This design was run with modified .lib files in place of the original ASAP7 PDK's. Gate delays, capacitances and power were changed (see the excerpt below), so these are not the results of the original ASAP7. The PDK's .lef, .gds and wire RC files are unchanged.

File: src/rtl/fifo_pkg.sv
`default_nettype none
// ============================================================================
// Module  : fifo_pkg
// Purpose : Shared definitions for the loop-back FIFO (read and write sides).
//           Default data/address widths, pointer and word types, and a
//           pointer-distance helper.
// Ports   : none (package)
// Revision: 1.0 - initial release
// ============================================================================
package fifo_pkg;

  localparam int FIFO_DW = 33;  // memory word width
  localparam int FIFO_AW = 5;   // memory address width, depth = 2**FIFO_AW

  // Pointers carry one extra wrap bit so full and empty are distinguishable.
  typedef logic [FIFO_AW:0]   ptr_t;
  typedef logic [FIFO_DW-1:0] word_t;

  // Words between two pointers; modulo arithmetic handles the wrap bit.
  function automatic ptr_t ptr_gap(input ptr_t wr, input ptr_t rd);
    return wr - rd;
  endfunction

endpackage
`default_nettype wire

File: src/rtl/fifo_rd_ctrl_if.sv
`default_nettype none
// ============================================================================
// Module  : fifo_rd_ctrl_if
// Purpose : Bundles the memory read port and the downstream valid/ready
//           stream of the FIFO read controller.
// Ports   : mem_re, mem_raddr, mem_rdata  - memory read port
//           out_valid, out_ready, out_data - output stream
// Modports: master - read controller side
//           slave  - memory + consumer side
// Revision: 1.0 - initial release
// ============================================================================
interface fifo_rd_ctrl_if
  import fifo_pkg::*;
#(
  parameter int DW = FIFO_DW,
  parameter int AW = FIFO_AW
);

  logic          mem_re;
  logic [AW-1:0] mem_raddr;
  logic [DW-1:0] mem_rdata;
  logic          out_valid;
  logic          out_ready;
  logic [DW-1:0] out_data;

  modport master (
    output mem_re, mem_raddr, out_valid, out_data,
    input  mem_rdata, out_ready
  );

  modport slave (
    input  mem_re, mem_raddr, out_valid, out_data,
    output mem_rdata, out_ready
  );

endinterface
`default_nettype wire

File: src/rtl/rd_skid_buf.sv
`default_nettype none
// ============================================================================
// Module  : rd_skid_buf
// Purpose : Two-entry in-order output buffer between the memory read port and
//           the valid/ready consumer. Entry 0 (head) always drives data, so
//           data stays stable while the consumer stalls.
// Ports   : clk, rst_n     - clock, async active-low reset
//           clear          - drop all buffered words
//           push/push_data - returned memory word
//           pop            - consumer took the head (only when valid)
//           valid/data     - head word
//           count          - words held (0..2)
// Revision: 1.0 - initial release
// ============================================================================
module rd_skid_buf #(
  parameter int DW = 33
) (
  input  logic          clk,
  input  logic          rst_n,
  input  logic          clear,
  input  logic          push,
  input  logic [DW-1:0] push_data,
  input  logic          pop,
  output logic          valid,
  output logic [DW-1:0] data,
  output logic [1:0]    count
);

  logic [DW-1:0] r_head;
  logic [DW-1:0] r_tail;
  logic [1:0]    r_cnt;

  always_ff @(posedge clk or negedge rst_n) begin
    if (!rst_n) begin
      r_head <= '0;
      r_tail <= '0;
      r_cnt  <= 2'd0;
    end else if (clear) begin
      r_cnt  <= 2'd0;
    end else begin
      case ({push, pop})
        2'b10: begin
          if (r_cnt == 2'd0) r_head <= push_data;
          else               r_tail <= push_data;
          r_cnt <= r_cnt + 2'd1;
        end
        2'b01: begin
          r_head <= r_tail;
          r_cnt  <= r_cnt - 2'd1;
        end
        2'b11: begin
          // Head leaves and the new word enters the tail on the same edge.
          if (r_cnt == 2'd1) begin
            r_head <= push_data;
          end else begin
            r_head <= r_tail;
            r_tail <= push_data;
          end
        end
        default: ;
      endcase
    end
  end

  assign valid = (r_cnt != 2'd0);
  assign data  = r_head;
  assign count = r_cnt;

endmodule
`default_nettype wire

File: src/rtl/fifo_rd_ctrl.sv
`default_nettype none
// ============================================================================
// Module  : fifo_rd_ctrl
// Purpose : Read-side controller of the loop-back FIFO. Owns the read
//           pointer, issues memory reads (1-cycle latency) and streams words
//           to the consumer at one word per cycle through a 2-entry buffer.
// Ports   : clk_r  - clock            rst_n  - async active-low reset
//           wr_ptr - write pointer     rd_ptr - read pointer (to write side)
//           level  - words held (unissued + in flight + buffered)
//           flush  - drop everything (only with RD_FLUSH_EN)
//           bus    - memory read port + output stream (master modport)
// Config  : `define RD_FLUSH_EN adds the flush port and logic.
// Revision: 1.0 - initial release
// ============================================================================
module fifo_rd_ctrl
  import fifo_pkg::*;
#(
  parameter int DW   = FIFO_DW,
  parameter int AW   = FIFO_AW,
  parameter int OBUF = 2
) (
  input  logic          clk_r,
  input  logic          rst_n,
`ifdef RD_FLUSH_EN
  input  logic          flush,
`endif
  input  logic [AW:0]   wr_ptr,
  output logic [AW:0]   rd_ptr,
  output logic [AW:0]   level,
  fifo_rd_ctrl_if.master bus
);

  localparam logic [2:0] C_OBUF = 3'(OBUF);

  logic          w_flush;
  logic [AW:0]   w_gap;
  logic          w_empty;
  logic          w_pop;
  logic          w_issue;
  logic          w_buf_valid;
  logic [DW-1:0] w_buf_data;
  logic [1:0]    w_buf_cnt;
  logic [2:0]    w_slots;
  logic [AW:0]   w_level_now;
  logic          r_inflight;
  logic [AW:0]   r_rd_ptr;
  logic [AW:0]   r_level;

`ifdef RD_FLUSH_EN
  assign w_flush = flush;
`else
  assign w_flush = 1'b0;
`endif

  assign w_gap   = wr_ptr - r_rd_ptr;
  assign w_empty = (w_gap == '0);

  // Buffer slots already spoken for: words held plus the one returning now.
  assign w_slots = {1'b0, w_buf_cnt} + {2'b00, r_inflight};

  assign bus.out_valid = w_buf_valid && !w_flush;
  assign bus.out_data  = w_buf_data;
  assign w_pop         = bus.out_valid && bus.out_ready;

  // A read may be issued when its word is guaranteed a buffer slot on return;
  // a pop this cycle frees one slot in time.
  assign w_issue = !w_flush && !w_empty &&
                   ((w_slots < C_OBUF) || ((w_slots == C_OBUF) && w_pop));

  assign bus.mem_re    = w_issue;
  assign bus.mem_raddr = r_rd_ptr[AW-1:0];

  assign w_level_now = w_gap + {{AW{1'b0}}, r_inflight}
                             + {{(AW-1){1'b0}}, w_buf_cnt};

  always_ff @(posedge clk_r or negedge rst_n) begin
    if (!rst_n) begin
      r_rd_ptr   <= '0;
      r_inflight <= 1'b0;
      r_level    <= '0;
    end else if (w_flush) begin
      r_rd_ptr   <= wr_ptr;
      r_inflight <= 1'b0;
      r_level    <= '0;
    end else begin
      if (w_issue) r_rd_ptr <= r_rd_ptr + 1'b1;
      r_inflight <= w_issue;
      r_level    <= w_level_now;
    end
  end

  rd_skid_buf #(
    .DW (DW)
  ) u_skid (
    .clk       (clk_r),
    .rst_n     (rst_n),
    .clear     (w_flush),
    .push      (r_inflight),
    .push_data (bus.mem_rdata),
    .pop       (w_pop),
    .valid     (w_buf_valid),
    .data      (w_buf_data),
    .count     (w_buf_cnt)
  );

  assign rd_ptr = r_rd_ptr;
  assign level  = r_level;

  // The write side must never run more than one full memory ahead.
  a_gap_bound : assert property (@(posedge clk_r) disable iff (!rst_n)
                                 !(w_gap[AW] && (|w_gap[AW-1:0])));

endmodule
`default_nettype wire

File: src/flat_wrapper.sv
// flat-port wrapper written by rule: the top's interface ports become plain ports
module fifo_rd_ctrl_flat import fifo_pkg::*;
#(
  parameter int DW   = FIFO_DW,
  parameter int AW   = FIFO_AW,
  parameter int OBUF = 2
)
  (clk_r, rst_n, wr_ptr, rd_ptr, level, bus_mem_re, bus_mem_raddr, bus_out_valid, bus_out_data, bus_mem_rdata, bus_out_ready);
  fifo_rd_ctrl_if #(.DW(DW), .AW(AW)) bus_i ();
  input  logic clk_r;
  input  logic rst_n;
  input  logic [AW:0] wr_ptr;
  output logic [AW:0] rd_ptr;
  output logic [AW:0] level;
  output wire logic [$bits(bus_i.mem_re)-1:0] bus_mem_re;
  output wire logic [$bits(bus_i.mem_raddr)-1:0] bus_mem_raddr;
  output wire logic [$bits(bus_i.out_valid)-1:0] bus_out_valid;
  output wire logic [$bits(bus_i.out_data)-1:0] bus_out_data;
  input wire logic [$bits(bus_i.mem_rdata)-1:0] bus_mem_rdata;
  input wire logic [$bits(bus_i.out_ready)-1:0] bus_out_ready;
  assign bus_mem_re = bus_i.mem_re;
  assign bus_mem_raddr = bus_i.mem_raddr;
  assign bus_out_valid = bus_i.out_valid;
  assign bus_out_data = bus_i.out_data;
  assign bus_i.mem_rdata = bus_mem_rdata;
  assign bus_i.out_ready = bus_out_ready;
  fifo_rd_ctrl #(.DW(DW), .AW(AW), .OBUF(OBUF)) u_core (.clk_r(clk_r), .rst_n(rst_n), .wr_ptr(wr_ptr), .rd_ptr(rd_ptr), .level(level), .bus(bus_i));
endmodule
File: config.mk
export PLATFORM = asap7
export DESIGN_NAME = fifo_rd_ctrl_flat
export DESIGN_NICKNAME = d
export VERILOG_FILES = /design/src/rtl/fifo_pkg.sv /design/src/rtl/fifo_rd_ctrl_if.sv /design/src/rtl/rd_skid_buf.sv /design/src/rtl/fifo_rd_ctrl.sv /design/src/flat_wrapper.sv
export SDC_FILE = /design/constraint.sdc
export NUM_CORES = 1
export LEC_CHECK = 0
export ABC_AREA = 1
export BC_NLDM_LIB_FILES = /design/modified/asap7sc7p5t_AO_RVT_FF_nldm_211120.lib /design/modified/asap7sc7p5t_INVBUF_RVT_FF_nldm_220122.lib /design/modified/asap7sc7p5t_OA_RVT_FF_nldm_211120.lib /design/modified/asap7sc7p5t_SIMPLE_RVT_FF_nldm_211120.lib /design/modified/asap7sc7p5t_SEQ_RVT_FF_nldm_220123.lib
export BUFFER_PORTS_ARGS = -buffer_cell BUFx3_ASAP7_75t_R
export CORE_AREA = 1.5 1.5 13.6 13.8
export CORNER = BC
export CTS_BUF_LIST = BUFx2_ASAP7_75t_R BUFx4_ASAP7_75t_R BUFx8_ASAP7_75t_R
export CTS_CLUSTER_SIZE = 10
export DETAILED_ROUTE_END_ITERATION = 12
export DIE_AREA = 0 0 15.1 15.3
export PLACE_DENSITY_LB_ADDON = 0.08
export SLEW_MARGIN = 20
export SYNTH_ARGS = -nofsm -noshare
export SYNTH_HDL_FRONTEND = slang
export SYNTH_SLANG_ARGS = --single-unit
File: constraint.sdc
# times in ps, capacitances in fF
create_clock -name clk_r -period 350 [get_ports clk_r]
set_input_delay 17.5 -clock clk_r [delete_from_list [all_inputs] [get_ports clk_r]]
set_output_delay 17.5 -clock clk_r [all_outputs]
set_load 2 [all_outputs]
File: asap7_excerpts/config.mk
# From asap7/config.mk (excerpt)
# The design's config.mk overrides what is set with ?=.
export DONT_USE_CELLS          = *x1p*_ASAP7* *xp*_ASAP7*
export DONT_USE_CELLS          += SDF* ICG*
export IO_PLACER_H             ?= M4
export IO_PLACER_V             ?= M5
export MIN_ROUTING_LAYER       ?= M2
export MIN_CLK_ROUTING_LAYER   ?= M4
export MAX_ROUTING_LAYER       ?= M7
File: asap7_excerpts/tech.lef
# From asap7/lef/asap7_tech_1x_201209.lef (excerpt)
LAYER M1
  TYPE ROUTING ;
  DIRECTION VERTICAL ;
  PITCH 0.036 ;
  WIDTH 0.018 ;
END M1
LAYER M2
  TYPE ROUTING ;
  DIRECTION HORIZONTAL ;
  WIDTH 0.018 ;
  PITCH 0.045 0.036 ;
END M2
LAYER M3
  TYPE ROUTING ;
  DIRECTION VERTICAL ;
  PITCH 0.036 ;
  WIDTH 0.018 ;
END M3
LAYER M4
  TYPE ROUTING ;
  DIRECTION HORIZONTAL ;
  PITCH 0.048 ;
  WIDTH 0.024 ;
END M4
LAYER M5
  TYPE ROUTING ;
  DIRECTION VERTICAL ;
  PITCH 0.048 ;
  WIDTH 0.024 ;
END M5
LAYER M6
  TYPE ROUTING ;
  DIRECTION HORIZONTAL ;
  PITCH 0.064 ;
  WIDTH 0.032 ;
END M6
LAYER M7
  TYPE ROUTING ;
  DIRECTION VERTICAL ;
  PITCH 0.064 ;
  WIDTH 0.032 ;
  TYPE ROUTING ;
  DIRECTION VERTICAL ;
END M7
# From asap7/lef/asap7sc7p5t_28_R_1x_220121a.lef (excerpt)
SITE asap7sc7p5t
  CLASS CORE ;
  SIZE 0.054 BY 0.270 ;
END asap7sc7p5t
File: asap7_excerpts/setRC.tcl
# From asap7/setRC.tcl (excerpt)
# kohm/um and fF/um, for estimates until the routed wires are extracted.
set_layer_rc -layer M2 -resistance 4.62311E-02 -capacitance 1.84542E-01
set_layer_rc -layer M3 -resistance 3.63251E-02 -capacitance 1.53955E-01
set_layer_rc -layer M4 -resistance 2.03083E-02 -capacitance 1.89434E-01
set_layer_rc -layer M5 -resistance 1.93005E-02 -capacitance 1.71593E-01
set_layer_rc -layer M6 -resistance 1.18619E-02 -capacitance 1.76146E-01
set_layer_rc -layer M7 -resistance 1.25311E-02 -capacitance 1.47030E-01
set_wire_rc -signal -resistance 3.23151E-02 -capacitance 1.73323E-01
set_wire_rc -clock -resistance 5.13971E-02 -capacitance 1.44549E-01
File: asap7_excerpts/modified/cells.lib
/* modified .lib: these are not the original PDK's values */
/* Excerpt of the modified library that the flow read. It holds, for a selection of cell families,
   the type with the most instances after synthesis of run 1. Some cells of the worst setup path
   after synthesis of run 1 are included. Delay tables are given for some arcs of that path, cut to
   the rows and columns near its slews and loads. Of an arc's conditions, only those that set its
   delay on the path are kept. The other tables are samples, cut to their first index points. All
   files have the units and conditions of the first. Other cells, attributes and tables are omitted.
   */
/* /design/modified/asap7sc7p5t_AO_RVT_FF_nldm_211120.lib (modified) */
library (asap7sc7p5t_AO_RVT_FF_nldm_211120) {
  delay_model : table_lookup;
  capacitive_load_unit (1,ff);
  leakage_power_unit : "1pW";
  time_unit : "1ps";
  voltage_unit : "1V";
  nom_voltage : 0.77;
  lu_table_template (delay_template_7x7_x1) {
    variable_1 : input_net_transition;
    variable_2 : total_output_net_capacitance;
  }
  power_lut_template (power_template_7x7_x1) {
    variable_1 : input_transition_time;
    variable_2 : total_output_net_capacitance;
  }
  cell (AO21x1_ASAP7_75t_R) {
    area : 0.08748;
    leakage_power () {
      value : 41.8277;
    }
    pin (Y) {
      direction : output;
      function : "(A1 * A2) + (B)";
      max_capacitance : 46.08;
      timing () {
        related_pin : "A1";
        timing_sense : positive_unate;
        timing_type : combinational;
        cell_rise (delay_template_7x7_x1) {
          index_1 ("5, 10, 20");
          index_2 ("0.72, 1.44");
          values ( \
            "10.0905, 11.952", \
            "10.809, 12.6735", \
            "11.9986, 13.8972" \
          );
        }
      }
      internal_power () {
        related_pin : "B";
        when : "(!A1 * !A2)";
        rise_power (power_template_7x7_x1) {
          index_1 ("5, 10");
          index_2 ("0.72, 1.44, 2.88");
          values ( \
            "0.0809659, 0.084775, 0.0880782", \
            "0.0770783, 0.0802126, 0.0836316" \
          );
        }
      }
    }
    pin (A1) {
      direction : input;
      capacitance : 0.533207;
      rise_capacitance : 0.533207;
      fall_capacitance : 0.525973;
    }
    pin (A2) {
      direction : input;
      capacitance : 0.545389;
      rise_capacitance : 0.545389;
      fall_capacitance : 0.545241;
    }
    pin (B) {
      direction : input;
      capacitance : 0.545638;
      rise_capacitance : 0.539063;
      fall_capacitance : 0.545638;
    }
  }
}
/* /design/modified/asap7sc7p5t_INVBUF_RVT_FF_nldm_220122.lib (modified) */
library (asap7sc7p5t_INVBUF_RVT_FF_nldm_211120) {
  lu_table_template (delay_template_7x7_x1) {
    variable_1 : input_net_transition;
    variable_2 : total_output_net_capacitance;
  }
  cell (BUFx2_ASAP7_75t_R) {
    area : 0.0729;
    leakage_power () {
      value : 36.531;
    }
    pin (Y) {
      direction : output;
      function : "A";
      max_capacitance : 92.16;
      timing () {
        related_pin : "A";
        timing_sense : positive_unate;
        timing_type : combinational;
        cell_rise (delay_template_7x7_x1) {
          index_1 ("5, 10");
          index_2 ("1.44, 2.88");
          values ( \
            "16.2979, 19.2352", \
            "18.2563, 21.186" \
          );
        }
      }
    }
    pin (A) {
      direction : input;
      capacitance : 0.559731;
      rise_capacitance : 0.559731;
      fall_capacitance : 0.559405;
    }
  }
  cell (INVx1_ASAP7_75t_R) {
    area : 0.04374;
    leakage_power () {
      value : 17.2866;
    }
    pin (Y) {
      direction : output;
      function : "!A";
      max_capacitance : 46.08;
      timing () {
        related_pin : "A";
        timing_sense : negative_unate;
        timing_type : combinational;
        cell_fall (delay_template_7x7_x1) {
          index_1 ("5, 10, 20");
          index_2 ("0.72, 1.44");
          values ( \
            "5.11598, 6.95288", \
            "6.44237, 8.65101", \
            "8.11113, 11.0746" \
          );
        }
      }
    }
    pin (A) {
      direction : input;
      capacitance : 0.60167;
      rise_capacitance : 0.601637;
      fall_capacitance : 0.60167;
    }
  }
}
/* /design/modified/asap7sc7p5t_OA_RVT_FF_nldm_211120.lib (modified) */
library (asap7sc7p5t_OA_RVT_FF_nldm_211120) {
  lu_table_template (delay_template_7x7_x1) {
    variable_1 : input_net_transition;
    variable_2 : total_output_net_capacitance;
  }
  cell (OA21x2_ASAP7_75t_R) {
    area : 0.10206;
    leakage_power () {
      value : 100.634;
    }
    pin (Y) {
      direction : output;
      function : "(A1 * B) + (A2 * B)";
      max_capacitance : 92.16;
      timing () {
        related_pin : "A1";
        timing_sense : positive_unate;
        timing_type : combinational;
        cell_rise (delay_template_7x7_x1) {
          index_1 ("5, 10");
          index_2 ("1.44, 2.88, 5.76");
          values ( \
            "17.0425, 19.8, 24.5232", \
            "18.635, 21.3931, 26.1127" \
          );
        }
      }
    }
    pin (A1) {
      direction : input;
      capacitance : 0.525603;
      rise_capacitance : 0.518602;
      fall_capacitance : 0.525603;
    }
    pin (A2) {
      direction : input;
      capacitance : 0.551216;
      rise_capacitance : 0.551216;
      fall_capacitance : 0.551158;
    }
    pin (B) {
      direction : input;
      capacitance : 0.540873;
      rise_capacitance : 0.540873;
      fall_capacitance : 0.534864;
    }
  }
}
/* /design/modified/asap7sc7p5t_SIMPLE_RVT_FF_nldm_211120.lib (modified) */
library (asap7sc7p5t_SIMPLE_RVT_FF_nldm_250407) {
  lu_table_template (delay_template_7x7) {
    variable_1 : input_net_transition;
    variable_2 : total_output_net_capacitance;
  }
  power_lut_template (power_template_7x7) {
    variable_1 : input_transition_time;
    variable_2 : total_output_net_capacitance;
  }
  cell (AND2x2_ASAP7_75t_R) {
    area : 0.08748;
    cell_leakage_power : 69.456;
    leakage_power () {
      value : 69.456;
    }
    pin (Y) {
      direction : output;
      function : "(A * B)";
      max_capacitance : 92.16;
    }
    pin (A) {
      direction : input;
      capacitance : 0.689943;
      rise_capacitance : 0.689943;
      fall_capacitance : 0.676168;
    }
    pin (B) {
      direction : input;
      capacitance : 0.703953;
      rise_capacitance : 0.70289;
      fall_capacitance : 0.703953;
    }
  }
  cell (AND3x4_ASAP7_75t_R) {
    area : 0.20412;
    pin (Y) {
      direction : output;
      function : "(A * B * C)";
      max_capacitance : 184.32;
      timing () {
        related_pin : "B";
        timing_sense : positive_unate;
        timing_type : combinational;
        cell_rise (delay_template_7x7) {
          index_1 ("40, 80, 160");
          index_2 ("2.88, 5.76");
          values ( \
            "31.8429, 35.4146", \
            "37.1132, 40.7911", \
            "43.3889, 47.3231" \
          );
        }
      }
    }
    pin (A) {
      direction : input;
      capacitance : 1.32402;
      rise_capacitance : 1.32154;
      fall_capacitance : 1.32402;
    }
    pin (B) {
      direction : input;
      capacitance : 1.26967;
      rise_capacitance : 1.26967;
      fall_capacitance : 1.23028;
    }
    pin (C) {
      direction : input;
      capacitance : 1.31295;
      rise_capacitance : 1.31295;
      fall_capacitance : 1.27222;
    }
  }
  cell (FAx1_ASAP7_75t_R) {
    area : 0.20412;
    cell_leakage_power : 63.9892;
    leakage_power () {
      value : 63.9892;
    }
    pin (CON) {
      direction : output;
      function : "(!A * !B) + (!A * !CI) + (!B * !CI)";
      max_capacitance : 46.08;
      timing () {
        related_pin : "CI";
        timing_sense : negative_unate;
        timing_type : combinational;
        when : "(!A * B)";
        cell_rise (delay_template_7x7) {
          index_1 ("5, 10, 20");
          index_2 ("2.88, 5.76");
          values ( \
            "28.4181, 45.4443", \
            "30.1337, 47.2141", \
            "33.6359, 50.7787" \
          );
        }
      }
    }
    pin (SN) {
      direction : output;
      function : "(A * B * !CI) + (A * !B * CI) + (!A * B * CI) + (!A * !B * !CI)";
      max_capacitance : 46.08;
    }
    pin (A) {
      direction : input;
      capacitance : 1.75722;
      rise_capacitance : 1.75722;
      fall_capacitance : 1.7556;
    }
    pin (B) {
      direction : input;
      capacitance : 1.9281;
      rise_capacitance : 1.92529;
      fall_capacitance : 1.9281;
    }
    pin (CI) {
      direction : input;
      capacitance : 1.42011;
      rise_capacitance : 1.41817;
      fall_capacitance : 1.42011;
    }
  }
  cell (NAND2x1_ASAP7_75t_R) {
    area : 0.08748;
    cell_leakage_power : 32.13;
    leakage_power () {
      value : 32.13;
    }
    pin (Y) {
      direction : output;
      function : "(!A) + (!B)";
      max_capacitance : 46.08;
      timing () {
        related_pin : "A";
        timing_sense : negative_unate;
        timing_type : combinational;
        cell_rise (delay_template_7x7) {
          index_1 ("5, 10, 20");
          index_2 ("0.72, 1.44");
          values ( \
            "8.53043, 10.7329", \
            "10.3334, 12.549", \
            "13.5237, 16.16" \
          );
        }
      }
    }
    pin (A) {
      direction : input;
      capacitance : 1.25162;
      rise_capacitance : 1.25162;
      fall_capacitance : 1.21256;
    }
    pin (B) {
      direction : input;
      capacitance : 1.25344;
      rise_capacitance : 1.25157;
      fall_capacitance : 1.25344;
    }
  }
  cell (NOR2x1_ASAP7_75t_R) {
    area : 0.08748;
    cell_leakage_power : 24.3126;
    leakage_power () {
      value : 24.3126;
    }
    pin (Y) {
      direction : output;
      function : "(!A * !B)";
      max_capacitance : 46.08;
      timing () {
        related_pin : "A";
        timing_sense : negative_unate;
        timing_type : combinational;
        cell_rise (delay_template_7x7) {
          index_1 ("40, 80");
          index_2 ("1.44, 2.88");
          values ( \
            "12.5068, 16.7518", \
            "15.4482, 20.8453" \
          );
        }
      }
      internal_power () {
        related_pin : "B";
        rise_power (power_template_7x7) {
          index_1 ("5, 10, 20");
          index_2 ("0.72, 1.44, 2.88");
          values ( \
            "0.372977, 0.381597, 0.388529", \
            "0.363394, 0.370542, 0.379962", \
            "0.3617, 0.365327, 0.371335" \
          );
        }
      }
    }
    pin (A) {
      direction : input;
      capacitance : 1.34001;
      rise_capacitance : 1.29488;
      fall_capacitance : 1.34001;
    }
    pin (B) {
      direction : input;
      capacitance : 1.35815;
      rise_capacitance : 1.35815;
      fall_capacitance : 1.35574;
    }
  }
  cell (TIEHIx1_ASAP7_75t_R) {
    area : 0.04374;
    cell_leakage_power : 0.354587;
    leakage_power () {
      value : 0.354587;
    }
    pin (H) {
      direction : output;
      function : "1";
    }
  }
  cell (XNOR2x2_ASAP7_75t_R) {
    area : 0.16038;
    pin (Y) {
      direction : output;
      function : "(A * B) + (!A * !B)";
      max_capacitance : 92.16;
      timing () {
        related_pin : "B";
        timing_sense : non_unate;
        timing_type : combinational;
        cell_rise (delay_template_7x7) {
          index_1 ("20, 40");
          index_2 ("1.44, 2.88, 5.76");
          values ( \
            "21.9441, 23.9823, 27.6453", \
            "25.1856, 27.2259, 30.8908" \
          );
        }
      }
    }
    pin (A) {
      direction : input;
      capacitance : 1.34198;
      rise_capacitance : 1.33403;
      fall_capacitance : 1.34198;
    }
    pin (B) {
      direction : input;
      capacitance : 1.25778;
      rise_capacitance : 1.25778;
      fall_capacitance : 1.13859;
    }
  }
  cell (XOR2x2_ASAP7_75t_R) {
    area : 0.16038;
    cell_leakage_power : 75.7056;
    leakage_power () {
      value : 75.7056;
    }
    pin (Y) {
      direction : output;
      function : "(A * !B) + (!A * B)";
      max_capacitance : 92.16;
    }
    pin (A) {
      direction : input;
      capacitance : 1.23482;
      rise_capacitance : 1.13921;
      fall_capacitance : 1.23482;
    }
    pin (B) {
      direction : input;
      capacitance : 1.34136;
      rise_capacitance : 1.34136;
      fall_capacitance : 1.33325;
    }
  }
}
/* /design/modified/asap7sc7p5t_SEQ_RVT_FF_nldm_220123.lib (modified) */
library (asap7sc7p5t_SEQ_RVT_FF_nldm_220123) {
  lu_table_template (delay_template_7x7) {
    variable_1 : input_net_transition;
    variable_2 : total_output_net_capacitance;
  }
  power_lut_template (passive_power_template_7x1) {
    variable_1 : input_transition_time;
  }
  cell (DFFASRHQNx1_ASAP7_75t_R) {
    area : 0.37908;
    leakage_power () {
      value : 101.056;
    }
    pin (QN) {
      direction : output;
      function : "IQN";
      max_capacitance : 46.08;
      timing () {
        related_pin : "CLK";
        timing_sense : non_unate;
        timing_type : rising_edge;
        cell_fall (delay_template_7x7) {
          index_1 ("5, 10, 20");
          index_2 ("2.88, 5.76");
          values ( \
            "62.1863, 74.9986", \
            "64.2317, 77.0401", \
            "67.9618, 80.7709" \
          );
        }
      }
    }
    pin (CLK) {
      direction : input;
      capacitance : 0.659129;
      rise_capacitance : 0.659129;
      fall_capacitance : 0.658875;
      internal_power () {
        when : "(!D * !RESETN * !SETN * !QN)";
        rise_power (passive_power_template_7x1) {
          index_1 ("5, 10, 20");
          values ( \
            "0.230805, 0.227465, 0.224231" \
          );
        }
      }
    }
    pin (D) {
      direction : input;
      capacitance : 0.816692;
      rise_capacitance : 0.816692;
      fall_capacitance : 0.812869;
    }
    pin (RESETN) {
      direction : input;
      capacitance : 1.05181;
      rise_capacitance : 1.05181;
      fall_capacitance : 1.0484;
    }
    pin (SETN) {
      direction : input;
      capacitance : 1.52544;
      rise_capacitance : 1.52236;
      fall_capacitance : 1.52544;
    }
    ff (IQN,IQNN) {
      clear : "!SETN";
      clocked_on : "CLK";
      next_state : "!D";
      preset : "!RESETN";
    }
  }
}
(results with the modified .lib)
* Cells and area after synthesis of run 1, for the excerpt's cell types
Cells by type:
- NOR2x1 | number 82, area 7.173 sq um
- DFFASRHQNx1 | number 81, area 30.705 sq um
- AO21x1 | number 69, area 6.036 sq um
- INVx1 | number 55, area 2.406 sq um
- NAND2x1 | number 46, area 4.024 sq um
- OA21x2 | number 36, area 3.674 sq um
- BUFx2 | number 19, area 1.385 sq um
- XOR2x2 | number 8, area 1.283 sq um
- XNOR2x2 | number 5, area 0.802 sq um
- FAx1 | number 3, area 0.612 sq um
- AND2x2 | number 2, area 0.175 sq um
- AND3x4 | number 1, area 0.204 sq um
- TIEHIx1 | number 1, area 0.044 sq um
- other types (15) | number 47, area 5.628 sq um
- total | number 455, area 64.152 sq um

* Slew, load and delay along the worst setup path after synthesis of run 1
No wires, ideal clock.
Launch: kind reg2reg, clock arrival at the launching flip-flop 0.0 ps
Arc by arc:
- DFFASRHQNx1 | pins CLK->QN, edges rise->fall, input transition 0.0 ps, load 4.52 fF, cell delay 67.4 ps
- NOR2x1 | pins A->Y, edges fall->rise, input transition 46.0 ps, load 1.67 fF, cell delay 13.7 ps
- INVx1 | pins A->Y, edges rise->fall, input transition 16.0 ps, load 1.42 fF, cell delay 10.0 ps
- FAx1 | pins CI->CON, edges fall->rise, input transition 12.0 ps, load 3.58 fF, cell delay 35.0 ps
- FAx1 | pins CON->SN, edges rise->fall, input transition 69.5 ps, load 1.93 fF, cell delay 27.4 ps
- FAx1 | pins B->CON, edges fall->rise, input transition 48.0 ps, load 2.34 fF, cell delay 41.1 ps
- AND3x4 | pins B->Y, edges rise->rise, input transition 54.9 ps, load 4.23 fF, cell delay 35.5 ps
- AND3x1 | pins A->Y, edges rise->rise, input transition 15.9 ps, load 2.62 fF, cell delay 29.8 ps
- XNOR2x2 | pins B->Y, edges rise->rise, input transition 23.8 ps, load 0.82 fF, cell delay 21.7 ps
At the end point: arrival time 281.5 ps, required time 330.5 ps, setup slack 49.0 ps

(results with the modified .lib)
==> results of run 1 <==
## where the power goes
group          internal [µW]  switching, µW  total [µW]  leakage [µW]
registers                435            174         609       0.00511
clock network           56.1            132         188      0.000357
logic                    561            721        1280        0.0156
## layout make-up
type,instances,area (µm²)
Clock buffer,9,0.919
Clock inverter,3,0.204
Fill cell,820,60.2
Inverter,61,2.86
Multi-Input combinational cell,280,27.6
Sequential cell,81,30.7
Tap cell,90,2.62
Tie cell,81,3.54
Timing Repair Buffer,212,17.6
## cells by family after synthesis
family | Yosys count | synth area share
other | 1 | 0.000682
xor gates and xnor gates | 15 | 0.0380
buffers and inverters | 93 | 0.0907
DFF | 81 | 0.479
AOI/OAI and AO/OA | 124 | 0.188
and+or+nand+nor | 138 | 0.195
adders and majority gates | 3 | 0.00955
## layer usage
metal  vias to the layer above  global-route usage
M1                        1853                   -
M2                        2489               0.139
M3                         203               0.138
M4                          66              0.0210
M5                           0              0.0292
M6                           0                   0
M7                           -                   0
## path summary, 6_finish.rpt
kind / start / end / slack [ps] / cells after the start
setup / recovery: u_core.rd_ptr[0]$_DFFE_PN0P_ / bus_mem_re / 17 / 9
hold / removal: bus_mem_rdata[30] / u_core.u_skid.data[30]$_DFFE_PN0P_ / 3 / 5
setup reg to reg: u_core.rd_ptr[0]$_DFFE_PN0P_ / u_core.level[5]$_DFF_PN0_ / 34 / 7
hold reg to reg: u_core.u_skid.data[4]$_DFFE_PN0P_ / u_core.u_skid.data[4]$_DFFE_PN0P_ / 61 / 2
max in group asynchronous: rst_n / u_core.u_skid.data[19]$_DFFE_PN0P_ / 252 / 5
min in group asynchronous: rst_n / u_core.level[1]$_DFF_PN0_ / 4 / 4
## layout by cell type, fill, tap and decap left out, types with 3 or more instances in the layout
master,netlist,layout
NAND2x1_ASAP7_75t_R,46,46
OAI21x1_ASAP7_75t_R,3,3
AOI21x1_ASAP7_75t_R,14,14
XNOR2x2_ASAP7_75t_R,5,5
BUFx6f_ASAP7_75t_R,6,5
XOR2x2_ASAP7_75t_R,8,8
OA21x2_ASAP7_75t_R,36,36
AO21x1_ASAP7_75t_R,69,67
NOR2x1_ASAP7_75t_R,82,82
BUFx3_ASAP7_75t_R,4,97
INVx1_ASAP7_75t_R,55,56
BUFx2_ASAP7_75t_R,19,108
TIEHIx1_ASAP7_75t_R,1,81
FAx1_ASAP7_75t_R,3,3
BUFx4_ASAP7_75t_R,0,9
DFFASRHQNx1_ASAP7_75t_R,81,81
INVx2_ASAP7_75t_R,4,5
## sequential cells by signal (all words and copies together) (netlist names)
name                  cells
u_core.r_inflight         1
u_core.u_skid.count       2
u_core.level              6
u_core.u_skid.data       33
u_core.u_skid.r_tail     33
u_core.rd_ptr             6
## through the flow
stage	hold slack [ps]	worst slack [ps]	cell area [µm²]	power, µW
4_1_cts	0.564	15.6	85.6	2100
3_5_place_dp	35.3	37.4	76.6	1790
5_1_grt	0.199	4.78	86.1	2180
6_report	3.47	16.6	86.1	2080
2_1_floorplan	-4.98	49.0	67.7	1570
3_3_place_gp	35.3	42.6	76.6	1790
## worst reg2reg max path, stage by stage, from the launching register on
cell                     delay (ps)
DFFASRHQNx1_ASAP7_75t_R          79
NOR2x1_ASAP7_75t_R               15
INVx1_ASAP7_75t_R                11
FAx1_ASAP7_75t_R                 64
FAx1_ASAP7_75t_R                 43
AND3x4_ASAP7_75t_R               36
AND3x1_ASAP7_75t_R               31
XNOR2x2_ASAP7_75t_R              22
## timing repair
| item | CTS | global route |
|---|---|---|
| hold buffers | 108 | 0 |
| endpoints found under the setup margin | 0 | 0 |
| resized for setup | 0 | 0 |
| hold endpoints to repair | 121 | 0 |
==> reports/summary.md, run 1 <==
Number of detailed-routing iterations run before antenna repair: 3. In this run the clock root is driven by a BUFx4_ASAP7_75t_R. The die covers 231 µm². The tools report the number of standard-cell rows in the floorplan as 45. The tools report the final number of max-transition violations as 0. The first routing iteration left 73 violations. Wire segments on M3 add up to 593 µm in the final route. The number of warnings reported in the yosys synthesis log is 1, and the number of setup violations in the final report is 0. The count of antenna-violating nets left after detailed routing was 0. Most frequent cell after synthesis: NOR2x1_ASAP7_75t_R. The synthesized design spends more area on one cell type than any other, namely DFFASRHQNx1_ASAP7_75t_R.

The relative slew slack is 0.617, and the average vias per placed instance is 5.64. The synthesized netlist occupies a cell area of 64.2 µm². Worst vdd rail ir drop: 0.00446 V.

For the finished layout, the period the worst path requires is 333 ps. Walking the worst path, the cells encountered are NOR2x1 -> INVx1 -> FAx1 -> INVx1 -> AOI21x1 -> XNOR2x2 -> NOR2x2 -> AOI21x1 -> BUFx3. The first global-routing pass estimated 2.03 mm of wire. CTS built an H-tree with a depth of 3. STA classifies the critical path endpoint as a primary output.

Compared with the post-synthesis result, the final layout area differs by 34.2%. The tools report the clock latency at the later pin of the worst-skew pair as 63 ps. Among all stages on the critical path, the largest delay is contributed by DFFASRHQNx1_ASAP7_75t_R.

Across the routed clock network, the largest skew measured is 4.44 ps. The deepest clock path buffer count was 2. Dividing the detail-routed wire length by the instance count gives 1.49 µm. TritonCTS built the clock tree. The region available for standard cell placement spans 146 µm². The number of synthesized register bits came out at 81. Setup repair after global routing left no endpoint under its margin. Buffers placed on the I/O ports in this run total 93. The hold violation total from the final report is 0, and the synthesized area per cell is 0.141 µm².

The area share of the largest cell type after synthesis was 0.479; the transition time of the tightest slew-check pin was 123 ps. Summed over all nets, the half-perimeter wirelength after detailed placement is 848 µm. The repair_antennas step left the layout with diodes totalling 0. Once placement completed, the tool counted placed cells totaling 695. The tools report the kind of start point of the critical path as a flop. The overall die height was 15.3 µm; the M4 wire length was 93 µm. Via count of the routed design: 4,611.

The synthesized netlist contains 28 unique library cells. Entering global routing, the biggest net connects 47 pins. Summed over all failing endpoints, the final setup total negative slack is 0 ps. The leakage power total was 0.0211 µW. Static timing analysis puts the maximum clock frequency at 3000 MHz. The sequential-to-total area share from yosys stat came out at 0.479. The post-route fraction of the period consumed by the critical path was 0.953; the worst path arrival time was 316 ps. Grouping stages by cell kind, the critical path spends the most delay in flip-flops. The floorplan step set the die width to 15.1 µm. Clock-pin slew was measured on the worst setup and hold paths at 26 ps. The power per unit of standard cell area was 24,100 mW/mm²; the M2 routed wirelength after detailed routing was 468 µm. Among all flip-flop cells after synthesis, the most frequent one is DFFASRHQNx1_ASAP7_75t_R. Max-cap violations in this run came to 0.

For this run, the post-layout net count is 771. In the synthesized netlist, the number of instances is 455. For the initial standard-cell utilization of the core, the log shows 0.438.

The post-CTS setup repair buffer count was 0. Together, buffers and inverters on the worst path number 3. The clock net sink count came out at 81. After synthesis, the most frequently instantiated cells are NOR2x1_ASAP7_75t_R, DFFASRHQNx1_ASAP7_75t_R, AO21x1_ASAP7_75t_R, INVx1_ASAP7_75t_R, NAND2x1_ASAP7_75t_R.

Of all nets on the critical path, the largest fanout is 6. TritonCTS created 9 clock buffers. The run gives 817 as the post-route non-filler standard cell count.

The share of async-settable or async-resettable flops after synthesis is 1.00, and the total wire length after detailed routing is 1.22 mm. For the worst setup path, the data required time is 333 ps. The type of the worst min-delay path was in2reg. The congestion estimate from routability-driven global placement came to 0.513. For this run, the slowest stage of the critical path takes 79 ps. Startpoint-to-endpoint class of the critical path: reg2out. The fraction of final layout cells sized beyond drive strength 1 works out to 0.395.

Final core area utilization: 0.589. The top routing layer in use was M5. Pin placement for this block handled 94 I/O pins.

The global-route total usage across every layer is 0.0670. The run finished with clean final reports. After synthesis, the cell types taking the most area are DFFASRHQNx1_ASAP7_75t_R, NOR2x1_ASAP7_75t_R, AO21x1_ASAP7_75t_R. For the number of remaining DRC errors, the log shows 0. Global routing finished with a remaining overflow of 0. Number of global-route vias before repair: 4,623.
(Power assumes the default switching activity.)
==> inputs of run 2 (changes only) <==
CORE_AREA = 1.2 1.2 13.3 13.5   (was 1.5 1.5 13.6 13.8)
CTS_CLUSTER_SIZE = 24   (was 10)
DIE_AREA = 0 0 14.5 14.7   (was 0 0 15.1 15.3)
(results with the modified .lib)
==> run 2 against run 1 <==
Against the previous run: flip-flop and latch count is the same; sequential power is essentially flat; routed wire length shrank 0.49%; register-to-register slack is essentially flat; setup slack gained 3.1 ps; global-route usage grew 0.64 points; critical endpoint unchanged; largest power group unchanged.
==> reports/summary.md, run 2 (synthesis gave the netlist of run 1 again) <==
The flow ran to the end, and the final reports show no timing, DRC or antenna violations. The relative slew slack came out at 0.473 (was 0.617). The logs give 4,625 (was 4,611) for the via count of the routed design and 333 ps (about the same) for the required time of the worst setup path. TritonCTS built the clock tree.

The tools report the kind of start point of the critical path as a flop (unchanged). The remaining global-route overflow was 0 (unchanged); the leakage power total was 0.0209 µW (was 0.0211 µW). The final net count is 775 (was 771), and the post-CTS clock slew at the launch and capture registers of the worst setup and hold paths is 27 ps (was 26 ps). The fraction of final layout cells sized beyond drive strength 1 was 0.397 (was 0.395); the overall power after layout was 2090 µW (was 2080 µW). The shortest clock period the worst path allows after layout works out to 330 ps (was 333 ps). The number of remaining DRC errors was 0 (unchanged); the number of cells on the worst reg-to-reg path was 7 (unchanged).

The tools report the global-route wire length before repair as 2.06 mm (was 2.03 mm). The number of standard-cell rows in the floorplan is 45 (unchanged), and the overall die height is 14.7 µm (was 15.3 µm). The worst vdd rail ir drop came out at 0.00426 V (was 0.00446 V). The tools report the initial standard-cell utilization of the core as 0.438 (unchanged).

The detailed-route wire length per cell is 1.47 µm (was 1.49 µm). The number of global-route vias before repair is 4,727 (was 4,623), and the antenna cell count is 0 (unchanged). The max-cap check violation count is 0 (unchanged), and the clock tree skew after final layout is 3.79 ps (was 4.44 ps). The global-route total usage across every layer is 0.0733 (was 0.0670), and the area used by sequential logic in the layout is 30.7 µm² (unchanged). The final number of max-transition violations came out at 0 (unchanged). Most used cells in the layout excluding fill and tap cells: BUFx2_ASAP7_75t_R, BUFx3_ASAP7_75t_R, NOR2x1_ASAP7_75t_R (unchanged). For the core area, the log shows 146 µm² (unchanged). The sink of the worst hold path was u_core.u_skid.data[25]$_DFFE_PN0P_ (was u_core.u_skid.data[30]$_DFFE_PN0P_).

The highest attainable clock frequency is 3030 MHz (was 3000 MHz). The M4 wire length was 93 µm (unchanged); the number of buffers created by CTS was 9 (unchanged). The DRC violation total after the first TritonRoute iteration was 75 (was 73). The worst setup timing slack at the placement stage was 36.7 ps (was 37.4 ps); the pin count of the biggest net entering global routing was 35 (was 47). The H-tree depth came out at 3 (unchanged). The final weighted congestion in routability-driven placement was 0.518 (was 0.513). For the setup TNS after final layout, the log shows 0 ps (unchanged). The type of the worst min-delay path is in2reg (unchanged). The clock latency at the later pin of the worst-skew pair was 63 ps (about the same).

The average vias per placed instance is 5.61 (was 5.64), and the area occupied by multi-input gates is 27.6 µm² (unchanged). The run gives 94 (unchanged) as the number of top-level pins. The post-route fraction of the period consumed by the critical path is 0.944 (was 0.953). Number of detailed-routing iterations run before antenna repair: 3 (unchanged). Worst-case register-to-register setup slack: 35 ps (was 34 ps). The number of filler cells placed in the layout was 833 (was 820). The tools report the startpoint of the worst register-to-register path as u_core.rd_ptr[0]$_DFFE_PN0P_ (unchanged). Number of cells on the worst hold path: 5 (unchanged). For the deepest clock path buffer count, the log shows 2 (unchanged). The top routing layer in use is M5 (unchanged). The wire length on M3 is 574 µm (was 593 µm), and the hold violation total from the final report is 0 (unchanged). Setup repair after global routing left no endpoint under its margin. The count of antenna-violating nets left after detailed routing is 0 (unchanged), and the layout-stage area growth over the synthesis result is 34.2% (about the same).

The tools report the post-route worst setup slack as 19.7 ps (was 16.6 ps). Root buffer selected by CTS: BUFx4_ASAP7_75t_R (unchanged). Most common cell after layout, fill and taps aside: BUFx2_ASAP7_75t_R (unchanged). For the M2 routed wirelength after detailed routing, the log shows 476 µm (was 468 µm). The reg-to-reg endpoint was u_core.level[5]$_DFF_PN0_ (unchanged). For the worst path arrival time, the log shows 313 ps (was 316 ps).

The element type at the critical path end was a primary output (unchanged). The total wire length after detailed routing was 1.21 mm (was 1.22 mm); the die span in x was 14.5 µm (was 15.1 µm). Power per unit of standard cell area: 24,300 mW/mm² (was 24,100 mW/mm²).

The startpoint-to-endpoint class of the critical path was reg2out (unchanged). The transition time of the tightest slew-check pin is 169 ps (was 123 ps). The clock net sink count came out at 81 (unchanged). The count of buffers from port buffering is 93 (unchanged). The detailed-placement wirelength estimate is 820 µm (was 848 µm), and the largest fanout on the critical path is 6 (unchanged). Number of setup violations in the final report: 0 (unchanged).

The worst hold path startpoint was bus_mem_rdata[25] (was bus_mem_rdata[30]). The final worst hold slack was 2.07 ps (was 3.47 ps). The tools report the die area as 213 µm² (was 231 µm²).
[run 2: metal layers]
layer / vias to the layer above / global-route usage
M6: 0 / 0
M2: 2480 / 0.161
M5: 0 / 0.0328
M7: - / 0
M1: 1863 / -
M3: 218 / 0.144
M4: 64 / 0.0226
[run 2: where the power goes]
part           internal [µW]  switching [µW]
Clock                   60.3             141
Combinational            556             723
Sequential               435             174
[run 2: stage by stage]
stage,utilization,std cells,cell area [µm²]
2_1_floorplan,-,535,67.7
3_3_place_gp,0.522,694,76.4
3_5_place_dp,0.522,694,76.4
4_1_cts,0.586,821,85.8
5_1_grt,0.588,825,86.1
6_report,0.588,825,86.1
[run 2: how the worst max path moves through the flow]
| stage | from | to | slack, ps |
|---|---|---|---|
| floorplan | u_core.rd_ptr[0]$_DFFE_PN0P_ | u_core.level[5]$_DFF_PN0_ | 49 |
| CTS | u_core.rd_ptr[0]$_DFFE_PN0P_ | bus_mem_re | 16 |
| global placement | u_core.rd_ptr[0]$_DFFE_PN0P_ | u_core.level[5]$_DFF_PN0_ | 42 |
| finish | u_core.rd_ptr[2]$_DFFE_PN0P_ | bus_mem_re | 20 |
| detailed placement | u_core.rd_ptr[0]$_DFFE_PN0P_ | u_core.level[5]$_DFF_PN0_ | 37 |
| global route | u_core.rd_ptr[2]$_DFFE_PN0P_ | bus_mem_re | 1 |
[run 2: area by class of cell]
type / instances / share of cell area
clock inverters: 7 / 0.00508
flip-flops and latches: 81 / 0.357
multi-input cells: 280 / 0.321
repair buffers: 216 / 0.202
inverters: 61 / 0.0332
clock buffers: 9 / 0.0107
well taps: 90 / 0.0305
tie cells: 81 / 0.0412
[run 2: critical path: stages, from the launching register on]
cell	delay [ps]
DFFASRHQNx1_ASAP7_75t_R	98
NAND2x1_ASAP7_75t_R	34
AOI21x1_ASAP7_75t_R	13
AOI21x1_ASAP7_75t_R	13
NOR2x1_ASAP7_75t_R	12
OAI21x1_ASAP7_75t_R	18
NOR2x2_ASAP7_75t_R	15
AOI21x1_ASAP7_75t_R	20
BUFx3_ASAP7_75t_R	24
[run 2: repair_timing]
item,in CTS,in global routing
setup buffers,0,0
gates resized for setup,0,0
hold buffers,111,4
hold endpoints to repair,124,4
endpoints found under the setup margin,0,0
==> inputs of run 3 (changes only) <==
CORE_AREA = 1.2 1.2 14 14.2   (was 1.2 1.2 13.3 13.5)
DIE_AREA = 0 0 15.2 15.4   (was 0 0 14.5 14.7)
(results with the modified .lib)
==> run 3 against run 2 <==
Against the previous run: via count rose by 1.6%; sequential power barely moved; highest routed layer unchanged; global-route usage fell by 0.48 points; setup slack got worse by 1.6 ps; critical endpoint unchanged.
==> reports/summary.md, run 3 (synthesis gave the netlist of run 1 again) <==
The most common cell after layout, fill and taps aside was BUFx2_ASAP7_75t_R (unchanged). Setup repair after global routing left no endpoint under its margin. The tools report the count of antenna-violating nets left after detailed routing as 0 (unchanged).

The run gives 0.096 (about the same) as the clock network fraction of total power. Type of the worst min-delay path: in2reg (unchanged). The fraction of final layout cells sized beyond drive strength 1 is 0.402 (was 0.397).

The run gives 833 (was 825) as the post-route non-filler standard cell count. The run gives 0 (unchanged) as the remaining global-route overflow. The run gives 47 (was 45) as the number of standard-cell rows in the floorplan. For the number of remaining DRC errors, the log shows 0 (unchanged). The run gives 699 (was 694) as the number of cells after detailed placement. The post-CTS clock slew at the launch and capture registers of the worst setup and hold paths is 27 ps (about the same). The root buffer selected by CTS is BUFx4_ASAP7_75t_R (unchanged). The detailed-route wire length per cell was 1.51 µm (was 1.47 µm); the overall die height was 15.4 µm (was 14.7 µm). The antenna cell count was 0 (unchanged); the global-route wire length before repair was 2.12 mm (was 2.06 mm). The flow ran to the end, and the final reports show no timing, DRC or antenna violations.

For the number of filler cells placed in the layout, the log shows 948 (was 833). The wire length on M3 came out at 623 µm (was 574 µm). The sequential cell fraction of total power was 0.289 (was 0.292); the max-cap check violation count was 0 (unchanged). The logs give 1050 µW (about the same) for the internal power consumption and 0 (unchanged) for the hold violation total from the final report. The run gives 0.397 (was 0.438) as the initial standard-cell utilization of the core. The final number of max-transition violations is 0 (unchanged). The clock tree skew after final layout was 4.45 ps (was 3.79 ps). The tools report the element type at the critical path end as a primary output (unchanged). The run gives 162 µm² (was 146 µm²) as the core area. The post-route fraction of the period consumed by the critical path was 0.948 (was 0.944). Number of top-level pins: 94 (unchanged).

Most used cells in the layout excluding fill and tap cells: BUFx2_ASAP7_75t_R, BUFx3_ASAP7_75t_R, NOR2x1_ASAP7_75t_R (unchanged). The startpoint-to-endpoint class of the critical path was reg2out (unchanged). The DRC violation total after the first TritonRoute iteration was 54 (was 75).

The worst-case register-to-register setup slack is 40 ps (was 35 ps). The worst path arrival time is 314 ps (was 313 ps). The tools report the detailed-placement wirelength estimate as 871 µm (was 820 µm). The highest attainable clock frequency is 3010 MHz (was 3030 MHz), and the shortest clock period the worst path allows after layout is 332 ps (was 330 ps).

The tools report the total wire length after detailed routing as 1.26 mm (was 1.21 mm). The logs give 0.615 (was 0.612) for the part of the power in combinational logic and 34 (was 35) for the pin count of the biggest net entering global routing. The switching share of power came out at 0.498 (was 0.497).

The relative slew slack was 0.634 (was 0.473); the clock latency at the later pin of the worst-skew pair was 63 ps (about the same). H-tree depth: 3 (unchanged). The average vias per placed instance came out at 5.64 (was 5.61).

The final weighted congestion in routability-driven placement was 0.540 (was 0.518); the post-CTS resize count was 0 (unchanged). The die span in x came out at 15.2 µm (was 14.5 µm). TritonCTS built the clock tree. The layout-stage area growth over the synthesis result works out to 35.4% (was 34.2%). The number of buffers created by CTS is 9 (unchanged), and the worst vdd rail ir drop is 0.00453 V (was 0.00426 V).

The run gives 89 µm (was 93 µm) as the M4 wire length. The global-route total usage across every layer is 0.0686 (was 0.0733), and the via count of the routed design is 4,701 (was 4,625). The number of setup violations in the final report was 0 (unchanged). For the leakage power total, the log shows 0.0211 µW (was 0.0209 µW). The net switching power figure came out at 1050 µW (was 1040 µW).

The M2 routed wirelength after detailed routing is 489 µm (was 476 µm), and the transition time of the tightest slew-check pin is 117 ps (was 169 ps). The logs give 234 µm² (was 213 µm²) for the die area and 0 ps (unchanged) for the setup TNS after final layout. The largest fanout on the critical path came out at 7 (was 6). Power per unit of standard cell area: 24,200 mW/mm² (was 24,300 mW/mm²).

The kind of start point of the critical path is a flop (unchanged). The number of detailed-routing iterations run before antenna repair was 3 (unchanged); the clock net sink count was 81 (unchanged). The logs give 779 (was 775) for the final net count and 2 (unchanged) for the deepest clock path buffer count. The number of global-route vias before repair came out at 4,837 (was 4,727). The tools report the required time of the worst setup path as 333 ps (about the same). The count of buffers from port buffering came out at 93 (unchanged).
[run 3: path summary, 6_finish.rpt]
path	depth (start not counted)	from	endpoint
hold reg to reg	2	u_core.u_skid.data[6]$_DFFE_PN0P_	u_core.u_skid.data[6]$_DFFE_PN0P_
hold / removal	5	bus_mem_rdata[28]	u_core.u_skid.data[28]$_DFFE_PN0P_
min in group asynchronous	5	rst_n	u_core.u_skid.r_tail[4]$_DFFE_PN0P_
setup reg to reg	5	u_core.rd_ptr[1]$_DFFE_PN0P_	u_core.level[5]$_DFF_PN0_
setup / recovery	7	u_core.rd_ptr[2]$_DFFE_PN0P_	bus_mem_re
max in group asynchronous	5	rst_n	u_core.u_skid.data[2]$_DFFE_PN0P_
[run 3: per-layer routing]
metal / track usage / vias up / share of wire
M7: 0 / - / 0
M6: 0 / 0 / 0
M5: 0.0286 / 0 / 0.046
M4: 0.0209 / 65 / 0.071
M3: 0.140 / 202 / 0.49
M2: 0.146 / 2562 / 0.39
M1: - / 1872 / -
[run 3: final cells by class]
type | instances | area (µm²) | share of cell area
multi-input combinational | 280 | 27.6 | 0.318
sequential | 81 | 30.7 | 0.354
tie | 81 | 3.54 | 0.0408
timing repair buffer | 220 | 17.8 | 0.205
tap | 94 | 2.74 | 0.0316
inverter | 61 | 2.86 | 0.0329
clock buffer | 9 | 0.919 | 0.0106
clock inverter | 7 | 0.627 | 0.00722
[run 3: per-stage QoR]
stage                      util  setup WS, ps  hold WS (ps)  area [µm²]  power, µW
after floorplan               -          49.0         -4.98        67.7       1570
after global placement    0.474          42.7          23.6        76.7       1790
after detailed placement  0.474          35.6          23.3        76.7       1800
after CTS                 0.534          12.0        0.0175        86.4       2110
after global routing      0.537        0.0366        0.0436        86.8       2210
final                     0.537          18.1          2.83        86.8       2100
[run 3: what timing repair did]
item	in CTS	in global routing
setup endpoints to repair	0	1
hold endpoints to repair	94	5
setup buffers	0	1
hold buffers	112	5
[run 3: power groups by stage]
stage          sequential, µW  clock (µW)  combinational [µW]
2_1_floorplan             589           0                 983
3_3_place_gp              615           0                1170
3_5_place_dp              617           0                1180
4_1_cts                   611         207                1300
5_1_grt                   619         217                1370
6_report                  607         202                1290
[run 3: critical path, cell delays in order (launching register included)]
cell and delay (ps):
DFFASRHQNx1_ASAP7_75t_R 98, NAND2x1_ASAP7_75t_R 34, AOI21x1_ASAP7_75t_R 13, AOI21x1_ASAP7_75t_R 13, OAI21x1_ASAP7_75t_R 10, XOR2x2_ASAP7_75t_R 33, AOI21x1_ASAP7_75t_R 20, BUFx3_ASAP7_75t_R 25
